$ cat src/rtl/stdmacro_dffpipe_if.sv
// rtl/stdmacro_dffpipe_if.sv - upstream/downstream handshake bundle for the dffpipe register pipeline
interface stdmacro_dffpipe_if #(
    parameter int DFF_WIDTH = 1,
    parameter int CNT_WIDTH = 2
);
    logic                 s_valid;
    logic                 s_ready;
    logic [DFF_WIDTH-1:0] s_data;
    logic                 m_valid;
    logic                 m_ready;
    logic [DFF_WIDTH-1:0] m_data;
    logic [CNT_WIDTH-1:0] count;

    modport master (
        output s_valid, s_data, m_ready,
        input  s_ready, m_valid, m_data, count
    );

    modport slave (
        input  s_valid, s_data, m_ready,
        output s_ready, m_valid, m_data, count
    );
endinterface

$ cat src/rtl/stdmacro_dffpipe.sv
// rtl/stdmacro_dffpipe.sv - multi-stage valid/ready register pipeline with bubble collapsing and flush
module stdmacro_dffpipe #(
    parameter int                   DFF_WIDTH       = 1,
    parameter int                   DFF_DEPTH       = 2,
    parameter logic [DFF_WIDTH-1:0] DFF_RESET_VALUE = '0,
    parameter int                   CNT_WIDTH       = $clog2(DFF_DEPTH + 1)
) (
    input  logic                clk,
    input  logic                aresetn,
    input  logic                flush,
    stdmacro_dffpipe_if.slave   pipe
);

    generate
        if (DFF_DEPTH < 1) begin : g_bad_depth
            $error("stdmacro_dffpipe: DFF_DEPTH must be >= 1");
        end
        if (DFF_WIDTH < 1) begin : g_bad_width
            $error("stdmacro_dffpipe: DFF_WIDTH must be >= 1");
        end
    endgenerate

    logic [DFF_DEPTH-1:0] v_q;
    logic [DFF_DEPTH-1:0] v_d;
    logic [DFF_WIDTH-1:0] d_q [DFF_DEPTH];
    logic [DFF_WIDTH-1:0] d_d [DFF_DEPTH];
    logic [CNT_WIDTH-1:0] cnt_q;
    logic [CNT_WIDTH-1:0] cnt_d;

    logic [DFF_DEPTH-1:0] rdy;
    logic [DFF_DEPTH-1:0] in_v;
    logic [DFF_WIDTH-1:0] in_d [DFF_DEPTH];

    // A stage can take new data if it is empty or everything after it can move.
    always_comb begin : ready_chain
        logic acc;
        rdy = '0;
        acc = pipe.m_ready;
        for (int i = DFF_DEPTH - 1; i >= 0; i--) begin
            acc    = acc | ~v_q[i];
            rdy[i] = acc;
        end
    end

    always_comb begin : stage_inputs
        in_v    = '0;
        in_v[0] = pipe.s_valid;
        in_d[0] = pipe.s_data;
        for (int i = 1; i < DFF_DEPTH; i++) begin
            in_v[i] = v_q[i-1];
            in_d[i] = d_q[i-1];
        end
    end

    // Data only loads on a real transfer so bubbles leave the registers untouched.
    always_comb begin : next_state
        v_d   = v_q;
        cnt_d = '0;
        for (int i = 0; i < DFF_DEPTH; i++) begin
            d_d[i] = d_q[i];
        end
        if (flush) begin
            v_d = '0;
        end else begin
            for (int i = 0; i < DFF_DEPTH; i++) begin
                if (rdy[i]) begin
                    v_d[i] = in_v[i];
                    if (in_v[i]) begin
                        d_d[i] = in_d[i];
                    end
                end
            end
        end
        for (int i = 0; i < DFF_DEPTH; i++) begin
            cnt_d = cnt_d + CNT_WIDTH'(v_d[i]);
        end
    end

    always_ff @(posedge clk or negedge aresetn) begin
        if (!aresetn) begin
            v_q   <= '0;
            cnt_q <= '0;
            for (int i = 0; i < DFF_DEPTH; i++) begin
                d_q[i] <= DFF_RESET_VALUE;
            end
        end else begin
            v_q   <= v_d;
            cnt_q <= cnt_d;
            for (int i = 0; i < DFF_DEPTH; i++) begin
                d_q[i] <= d_d[i];
            end
        end
    end

    assign pipe.s_ready = rdy[0] & ~flush & aresetn;
    assign pipe.m_valid = v_q[DFF_DEPTH-1];
    assign pipe.m_data  = d_q[DFF_DEPTH-1];
    assign pipe.count   = cnt_q;

endmodule
$ cat src/flat_wrapper.sv
// flat-port wrapper written by rule: the top's interface ports become plain ports
module stdmacro_dffpipe_flat 
#(
    parameter int                   DFF_WIDTH       = 1,
    parameter int                   DFF_DEPTH       = 2,
    parameter logic [DFF_WIDTH-1:0] DFF_RESET_VALUE = '0,
    parameter int                   CNT_WIDTH       = $clog2(DFF_DEPTH + 1)
)
  (clk, aresetn, flush, pipe_s_valid, pipe_s_data, pipe_m_ready, pipe_s_ready, pipe_m_valid, pipe_m_data, pipe_count);
  stdmacro_dffpipe_if #(.DFF_WIDTH(DFF_WIDTH), .CNT_WIDTH(CNT_WIDTH)) pipe_i ();
  input  logic clk;
  input  logic aresetn;
  input  logic flush;
  input wire logic [$bits(pipe_i.s_valid)-1:0] pipe_s_valid;
  input wire logic [$bits(pipe_i.s_data)-1:0] pipe_s_data;
  input wire logic [$bits(pipe_i.m_ready)-1:0] pipe_m_ready;
  output wire logic [$bits(pipe_i.s_ready)-1:0] pipe_s_ready;
  output wire logic [$bits(pipe_i.m_valid)-1:0] pipe_m_valid;
  output wire logic [$bits(pipe_i.m_data)-1:0] pipe_m_data;
  output wire logic [$bits(pipe_i.count)-1:0] pipe_count;
  assign pipe_i.s_valid = pipe_s_valid;
  assign pipe_i.s_data = pipe_s_data;
  assign pipe_i.m_ready = pipe_m_ready;
  assign pipe_s_ready = pipe_i.s_ready;
  assign pipe_m_valid = pipe_i.m_valid;
  assign pipe_m_data = pipe_i.m_data;
  assign pipe_count = pipe_i.count;
  stdmacro_dffpipe #(.DFF_WIDTH(DFF_WIDTH), .DFF_DEPTH(DFF_DEPTH), .DFF_RESET_VALUE(DFF_RESET_VALUE), .CNT_WIDTH(CNT_WIDTH)) u_core (.clk(clk), .aresetn(aresetn), .flush(flush), .pipe(pipe_i));
endmodule
$ cat config.mk
export PLATFORM = ihp-sg13g2
export DESIGN_NAME = stdmacro_dffpipe_flat
export DESIGN_NICKNAME = d
export VERILOG_FILES = /design/src/rtl/stdmacro_dffpipe_if.sv /design/src/rtl/stdmacro_dffpipe.sv /design/src/flat_wrapper.sv
export SDC_FILE = /design/constraint.sdc
export NUM_CORES = 1
export LEC_CHECK = 0
export ABC_CLOCK_PERIOD_IN_PS = 2000
export BUFFER_PORTS_ARGS = -buffer_cell sg13g2_buf_2
export CAP_MARGIN = 20
export CORE_AREA = 35 35 98 101
export DETAILED_ROUTE_END_ITERATION = 7
export DIE_AREA = 0 0 133 136
export GPL_ROUTABILITY_DRIVEN = 0
export MAX_ROUTING_LAYER = Metal4
export PLACE_DENSITY_LB_ADDON = 0.3
export SLEW_MARGIN = 15
export SYNTH_ARGS = -nofsm -noshare
export SYNTH_HDL_FRONTEND = slang
export SYNTH_SLANG_ARGS = --single-unit
$ cat constraint.sdc
create_clock -name clk -period 2 [get_ports clk]
set_clock_uncertainty 0.05 [all_clocks]
set_input_delay 0.2 -clock clk [delete_from_list [all_inputs] [get_ports clk]]
set_output_delay 0.2 -clock clk [all_outputs]
set_load 0.05 [all_outputs]
==> run summary, run 1 <==
run status - finished clean
compound-cell area share of the yosys netlist - 12.2%
yosys warns - 1
Root Buffer Master - buf_2
Slew @ Worst Pin - 167 ps
post-synthesis cell area - 490 sq um
crit path DAT - 770 ps
DR WL/cell - 27.8 um
total setup buffers inserted after CTS - 0
post-synth net total - 32
CTS tree - built
maximum vdd ir drop - 1.42 mV
fin area - 608 sq um
grt total ovfl - 0
initial antenna violation count - 0
Area Growth Syn to Fin - 24.1%
CTS H-Tree Depth - 1
Synth top area share - 60.0%
Mapped Cells - 26
area occupied by multi-input gates - 191 sq um
Die X - 133 um
dpl cell area - 581 sq um
Hold Violations, Final - 0
setup TNS - 0 ps
worst skew pair latency - 140 ps
CTS Buf Count - 3
Hold Buf Count CTS - 0
nets - 47
HP Class - in2reg
top cells by count, synth - 6 x dfrbpq_1, 5 x a21oi_1, 3 x nor2_1
final max-slew violation count - 0
Setup crit end kind - output pin
post_cts resized - 0
Starting Density - 12.9%
DR vias/cell - 5.49
Detailed Routing Iterations Pass 1 - 2
Max FO, Critical Path - 8
# DRC - 0
post-synthesis sequential area ratio - 60.0%
Reg clk slew, reported paths - 40 ps
Metal2 wire length - 397 um
RSZ-0062 raised after global routing - false
post-synthesis xor/xnor area fraction - 0%
distinct cell type count after synthesis - 12
Routed Metal3 length - 688 um
Leakage Power - 199 nW
# IOs - 11
tapcell count - 0
endpoints failing setup - 0
Primary FF master, synth - dfrbpq_1
die area - 18100 sq um
post-route ant nets - 0
Cell Pwr Density - 464 nW/um^2
Critical Path RT - 1750 ps
period utilisation layout - 51.2%
Metal4 routed wirelength - 0 um
Die Y-Extent - 136 um
headroom to the max-slew limit - 93.3%
post-synth top area cell - dfrbpq_1
WL final - 1.09 mm
critical path class - reg2out
FF+latch area - 294 sq um
vias in the first global route - 249
post-synthesis simple-gate area fraction - 19.3%
Iter 0 DRT Violations - 1
share of layout cells above drive strength 1 - 38.5%
I/O Buffers - 10
ranking of synthesized cells by area - dfrbpq_1 60%, a21oi_1 9.3%, mux2_1 7.4%
final critical-path setup slack - 975 ps
CORE AREA - 3800 sq um
largest net degree at the start of global routing - 9
gr usage total - 1.26%
top-count cell post-synth - dfrbpq_1
# fillers - 299
largest family of logic cells by synthesized area - simple AND/OR/NAND/NOR gates
first-pass GRT wire length - 1.53 mm
post-placement setup slack - 1090 ps
Max Cap Viol - 0
Seq cells post-synth - 6
row cnt - 16
Sink Count - 6
CTS Buffer Depth - 2
ant diodes - 0
f_max - 976 MHz
Synth Area per Inst - 18.8 sq um
mux cell area share after synthesis - 7.41%
Critical Path Start Type - flop
max-fanout violation count - 0
Tmin final - 1020 ps
total design power - 282 uW
Via Count - 214
## critical path, cell delays in order (launching register included)
cell and delay, ps:
dfrbpq_1 190, nor2b_2 200, a21oi_1 100, buf_2 150
## where the power goes
part	total, mW	internal [mW]	switching (mW)
combinational	0.0452	0.0167	0.0284
sequential	0.182	0.178	0.00440
clock	0.0549	0.0294	0.0253
## metrics by stage
step	utilization (%)	hold WS, ps	instances
floorplan	-	203	26
global placement	15.3	258	36
detailed placement	15.3	260	36
CTS	16.0	164	39
global route	16.0	173	39
finish	16.0	173	39
## kinds of logic after synthesis
group                  after synthesis
and+or+nand+nor                     11
DFF                                  6
AOI/OAI and AO/OA                    6
buffers and inverters                1
muxes                                2
## cell type report
type	count	share of cell area, %
multi-input combinational	19	31.3
timing repair buffer	10	14.9
sequential	6	48.4
inverter	1	0.896
clock buffer	3	4.48
## placed cells by master (no fill, tap or decap)
| cell | Yosys | routed |
|---|---|---|
| a21oi_1 | 5 | 5 |
| dfrbpq_1 | 6 | 6 |
| nand2b_1 | 2 | 2 |
| inv_1 | 1 | 1 |
| buf_2 | 0 | 13 |
| mux2_1 | 2 | 2 |
| nor3_1 | 1 | 1 |
| nor2b_2 | 1 | 1 |
| nand2_1 | 2 | 2 |
| nor2b_1 | 1 | 1 |
| or2_1 | 1 | 1 |
| a21oi_2 | 1 | 1 |
| nor2_1 | 3 | 3 |
## path summary, 6_finish.rpt
check | from | end | slack (ps) | depth (start not counted)
max in group asynchronous | aresetn | u_core.pipe.count[0] | 1630 | 1
hold reg to reg | u_core.pipe.m_data | u_core.pipe.m_data | 270 | 1
setup / recovery | u_core.v_q[1] | pipe_s_ready | 980 | 3
min in group asynchronous | aresetn | u_core.v_q[1] | 250 | 1
setup reg to reg | u_core.v_q[0] | u_core.pipe.m_data | 1210 | 3
hold / removal | flush | u_core.v_q[1] | 170 | 2
## routing by layer
metal	GRT usage [%]	share of wire, %
Metal2	1.17	37
Metal3	2.31	63
Metal4	0	0
Metal5	-	0
## sequential cells by signal, summed over array words and instances (netlist names)
register	flops
u_core.d_q	1
u_core.pipe.m_data	1
u_core.v_q	2
u_core.pipe.count	2
No activity file was read; power rests on OpenSTA's default activity.
==> inputs of run 2 (changes only) <==
--- a/config.mk
+++ b/config.mk
@@ -5,7 +5,8 @@
 export SDC_FILE = /design/constraint.sdc
 export NUM_CORES = 1
 export LEC_CHECK = 0
-export ABC_CLOCK_PERIOD_IN_PS = 2000
+export ABC_AREA = 1
+export ABC_CLOCK_PERIOD_IN_PS = 900
 export BUFFER_PORTS_ARGS = -buffer_cell sg13g2_buf_2
 export CAP_MARGIN = 20
 export CORE_AREA = 35 35 98 101
==> constraint.sdc (replaced) <==
create_clock -name clk -period 0.9 [get_ports clk]
set_clock_uncertainty 0.05 [all_clocks]
set_input_delay 0.09 -clock clk [delete_from_list [all_inputs] [get_ports clk]]
set_output_delay 0.09 -clock clk [all_outputs]
set_load 0.05 [all_outputs]
==> run 2 against run 1 <==
  * First-iteration DRC count rose to 4.0 times the previous value
  * Cell area up 5.1%
  * Die area unchanged
  * Synthesized cell count up 12%
  * Worst setup slack worse by 920 ps
  * Highest routed layer unchanged
  * Clock power increased by 130%
  * Synthesized area grew 3.0%
  * Wire length up 9.8%
  * Critical endpoint unchanged
  * Sequential power rose by 120%
  * Power grew 120%
  * Worst hold slack got worse by 140 ps
  * Largest cell class unchanged
  * Via count rose by 1.9%
==> run summary, run 2 <==
run status - finished clean
f_max - 1180 MHz
Starting Density - 13.3%
Reg power frac - 64.8%
dpl cells - 39
slowest cell delay on critical path - 200 ps
# DRC - 0
gr usage total - 1.32%
share of layout cells above drive strength 1 - 53.5%
most frequent cells in the layout - 12 x buf_2, 5 x nand2_2, 4 x inv_1, 4 x dfrbpq_1
Leakage Power - 197 nW
nets - 51
# fillers - 297
crit path DAT - 700 ps
I/O Buffers - 10
slowest stage cell, crit path - dfrbpq_2
Slew @ Worst Pin - 132 ps
Tmin final - 845 ps
Hold Violations, Final - 0
HP Class - in2reg
worst path cell trace - nand3_1, and3_1, buf_4
# IOs - 11
grt total ovfl - 0
Layout Cells excl Fill - 43
Iter 0 DRT Violations - 4
commonest non-fill, non-tap cell in the layout - buf_2
switching share of power - 21.0%
Cell Pwr Density - 966 nW/um^2
die area - 18100 sq um
grt Metal3 use - 1.95%
CTS Buf Count - 3
Max FO, Critical Path - 4
Die X - 133 um
endpoints failing setup - 0
Power Internal - 487 uW
Hold Buf Count CTS - 0
Max Cap Viol - 0
DR WL/cell - 27.7 um
Sink Count - 6
CTS tree - built
Area Growth Syn to Fin - 26.6%
top-count cell post-synth - dfrbpq_1
first-pass GRT wire length - 1.60 mm
setup TNS - 0 ps
RSZ-0062 raised after global routing - false
post-synthesis sequential area ratio - 58.3%
headroom to the max-slew limit - 94.7%
final max-slew violation count - 0
Mapped Cells - 29
DR vias/cell - 5.07
post-route ant nets - 0
Setup crit end kind - output pin
CTS H-Tree Depth - 1
WL final - 1.19 mm
post-synthesis cell area - 504 sq um
maximum vdd ir drop - 5.36 mV
largest net degree at the start of global routing - 8
Synth Area per Inst - 17.4 sq um
Critical Path Start Type - flop
FF+latch area - 298 sq um
Synth top area share - 58.3%
area occupied by multi-input gates - 171 sq um
Via Count - 218
post-synth top area cell - dfrbpq_1
CORE AREA - 3800 sq um
initial antenna violation count - 0
Die Y-Extent - 136 um
Primary FF master, synth - dfrbpq_1
Clock power frac - 20.6%
Bufs and invs on worst path - 1
Metal2 usage - 1.83%
top cells by count, synth - 6 x dfrbpq_1, 5 x nand2_2, 4 x inv_1
tapcell count - 0
GR peak layer - Metal3
hpwl dp - 1.02 mm
yosys warns - 1
sw power - 130 uW
distinct cell type count after synthesis - 12
Seq cells post-synth - 6
Root Buffer Master - buf_2
post-synth net total - 35
CP top delay family - simple AND/OR/NAND/NOR gates
worst skew pair latency - 150 ps
vias in the first global route - 237
ranking of synthesized cells by area - dfrbpq_1 58%, nand2_2 11%, nand3_1 5.4%
ant diodes - 0
Metal4 Usage GRT - 0%
CTS Buffer Depth - 2
Reg clk slew, reported paths - 40 ps
period utilisation layout - 93.9%
Critical Path RT - 760 ps
Comb pwr share - 14.6%
max-fanout violation count - 0
Detailed Routing Iterations Pass 1 - 2
critical path class - reg2out
row cnt - 16
## run 2: final cells by class
type	count	area share, %
clock buffer	3	4.26
timing repair buffer	11	16.2
inverter	6	6.25
sequential	6	46.6
multi-input combinational	17	26.7
## run 2: repair_timing
action / in CTS / in global routing
setup buffers: 0 / 1
pin swaps: 2 / 2
endpoints found under the setup margin: 1 / 1
gates resized for setup: 3 / 0
## run 2: cell families after synthesis
| family | share of synthesized area [%] |
|---|---|
| compound gates | 4.68 |
| buf+inv | 7.91 |
| simple gates | 29.1 |
| flops | 58.3 |
## run 2: through the flow
stage	total power [mW]	hold WS, ps	area [sq um]	util (%)	setup WS (ps)
3_5_place_dp	0.495	196	595	15.6	137
3_3_place_gp	0.495	196	595	15.6	148
2_1_floorplan	0.458	102	504	-	16.2
4_1_cts	0.627	37.1	631	16.6	7.31
5_1_grt	0.648	32.5	639	16.8	1.65
6_report	0.617	36.1	639	16.8	55.2
## run 2: path summary, 6_finish.rpt
check / startpoint / to / slack (ps) / depth (start not counted)
worst max-delay path: u_core.v_q[1] / pipe_s_ready / 60 / 3
worst min-delay path: flush / u_core.v_q[1] / 40 / 2
worst max register to register: u_core.v_q[1] / u_core.pipe.count[0] / 130 / 6
worst min register to register: u_core.d_q[1] / u_core.d_q[1] / 240 / 2
max in group asynchronous: aresetn / u_core.pipe.count[1] / 650 / 1
min in group asynchronous: aresetn / u_core.v_q[0] / 130 / 1
## run 2: per-layer routing
layer / routed length, um / up-vias
Metal5: 0 / -
Metal4: 0 / 0
Metal3: 647 / 0
Metal2: 544 / 92
Metal1: - / 126
## run 2: power by group through the flow
| stage | Clock (mW) | Sequential (mW) | Combinational, mW |
|---|---|---|---|
| 6_report | 0.127 | 0.400 | 0.0902 |
| 5_1_grt | 0.149 | 0.401 | 0.0982 |
| 4_1_cts | 0.133 | 0.401 | 0.0936 |
| 3_5_place_dp | 0 | 0.403 | 0.0924 |
| 3_3_place_gp | 0 | 0.402 | 0.0929 |
| 2_1_floorplan | 0 | 0.429 | 0.0290 |
==> inputs of run 3 (changes only) <==
--- a/config.mk
+++ b/config.mk
@@ -10,6 +10,7 @@
 export BUFFER_PORTS_ARGS = -buffer_cell sg13g2_buf_2
 export CAP_MARGIN = 20
 export CORE_AREA = 35 35 98 101
+export CTS_BUF_LIST = sg13g2_buf_8
 export DETAILED_ROUTE_END_ITERATION = 7
 export DIE_AREA = 0 0 133 136
 export GPL_ROUTABILITY_DRIVEN = 0
==> run 3 against run 2 <==
  * Non-clock buffer count unchanged
  * Worst setup slack gained 12 ps
  * Via count is 3.2% higher
==> run summary, run 3 (synthesized netlist as in run 2, its figures left out) <==
sw power - 149 uW
slowest stage cell, crit path - dfrbpq_1
RSZ-0062 raised after global routing - false
grt total ovfl - 0
share of layout cells above drive strength 1 - 48.8%
Setup crit end kind - output pin
gr usage total - 1.35%
FF-to-FF path depth - 6
run status - finished clean
ant diodes - 0
Fin Hold WS - 67.0 ps
tapcell count - 0
maximum vdd ir drop - 4.31 mV
Critical Path RT - 760 ps
setup TNS - 0 ps
Die X - 133 um
Slew @ Worst Pin - 143 ps
CP Depth - 3
Worst Hold Launch - flush
DR WL/cell - 27.9 um
nets - 51
critical path class - reg2out
# IOs - 11
WL final - 1.20 mm
Detailed Routing Iterations Pass 1 - 2
slowest cell delay on critical path - 190 ps
initial antenna violation count - 0
crit path DAT - 690 ps
Worst Hold Path Cells - 2
largest net degree at the start of global routing - 8
HP Class - in2reg
CTS Buffer Depth - 2
Reg power frac - 49.1%
commonest non-fill, non-tap cell in the layout - buf_2
flop-to-flop setup slack - 110 ps
post-route ant nets - 0
Comb pwr share - 11.1%
CTS H-Tree Depth - 1
dpl cells - 39
Max Cap Viol - 0
vias in the first global route - 232
Root Buffer Master - buf_8
worst path cell trace - nand3_1, and3_1, buf_4
CTS Buf Count - 3
Metal2 wire length - 555 um
die area - 18100 sq um
headroom to the max-slew limit - 94.3%
f_max - 1200 MHz
period utilisation layout - 92.5%
I/O Buffers - 10
reg-to-reg startpoint - u_core.v_q[0]
Layout Cells excl Fill - 43
# DRC - 0
Die Y-Extent - 136 um
row cnt - 16
Sink Count - 6
switching share of power - 18.3%
Metal4 routed wirelength - 0 um
Power Internal - 665 uW
final max-slew violation count - 0
first-pass GRT wire length - 1.62 mm
Via Count - 225
Hold Violations, Final - 0
total design power - 815 uW
Final Util - 17.8%
Worst Setup SP - u_core.v_q[0]
worst skew pair latency - 120 ps
max-fanout violation count - 0
Clock power frac - 39.8%
Tmin final - 833 ps
Leakage Power - 196 nW
Cell Pwr Density - 1200 nW/um^2
Reg clk slew, reported paths - 20 ps
CTS tree - built
most frequent cells in the layout - 9 x buf_2, 6 x dfrbpq_1, 5 x nand2_2
Bufs and invs on worst path - 1
CP top delay family - simple AND/OR/NAND/NOR gates
Routed Metal3 length - 642 um
endpoints failing setup - 0
Max FO, Critical Path - 4
hpwl dp - 1.02 mm
Starting Density - 13.3%
Iter 0 DRT Violations - 1
Area Growth Syn to Fin - 34.5%
Critical Path Start Type - flop
DR vias/cell - 5.23
CORE AREA - 3800 sq um
run 3: worst register-to-register path, stage by stage, from the launching register on:
cell	delay, ps
dfrbpq_1	190
nand3_1	160
buf_1	110
nand2_2	40
nand2_2	50
nand2_2	30
nand2_2	30
run 3: final timing paths:
path,to
min in group asynchronous,u_core.v_q[0]
max reg2reg,u_core.pipe.count[0]
max,pipe_s_ready
max in group asynchronous,u_core.pipe.count[1]
min reg2reg,u_core.d_q[1]
min,u_core.v_q[1]
run 3: layout make-up:
cell class	instances	area (sq um)
Fill cell	292	3120
Sequential cell	6	294
Multi-Input combinational cell	17	171
Timing Repair Buffer	11	103
Clock buffer	3	70.8
Inverter	6	39.9
run 3: repair_timing:
item                                    CTS  global route
hold buffers                              0             0
endpoints found under the setup margin    1             1
pin swaps                                 1             1
gates cloned                              0             0
setup buffers                             0             1
gates resized for setup                   0             1
run 3: layer usage:
| metal | GRT usage, % | vias up | share of wire [%] |
|---|---|---|---|
| Metal1 | - | 127 | - |
| Metal2 | 1.83 | 98 | 46 |
| Metal3 | 2.01 | 0 | 54 |
| Metal4 | 0 | 0 | 0 |
| Metal5 | - | - | 0 |
run 3: through the flow:
stage,setup WS [ps],instance area [sq um]
finish,67.3,679
floorplan,16.2,504
global placement,148,595
global route,24.4,679
CTS,2.56,666
detailed placement,137,595
run 3: power groups by stage:
stage	logic (mW)	clock network [mW]	registers [mW]
floorplan	0.0290	0	0.429
global placement	0.0929	0	0.402
detailed placement	0.0924	0	0.403
CTS	0.0925	0.333	0.401
global route	0.0981	0.349	0.402
finish	0.0904	0.324	0.400
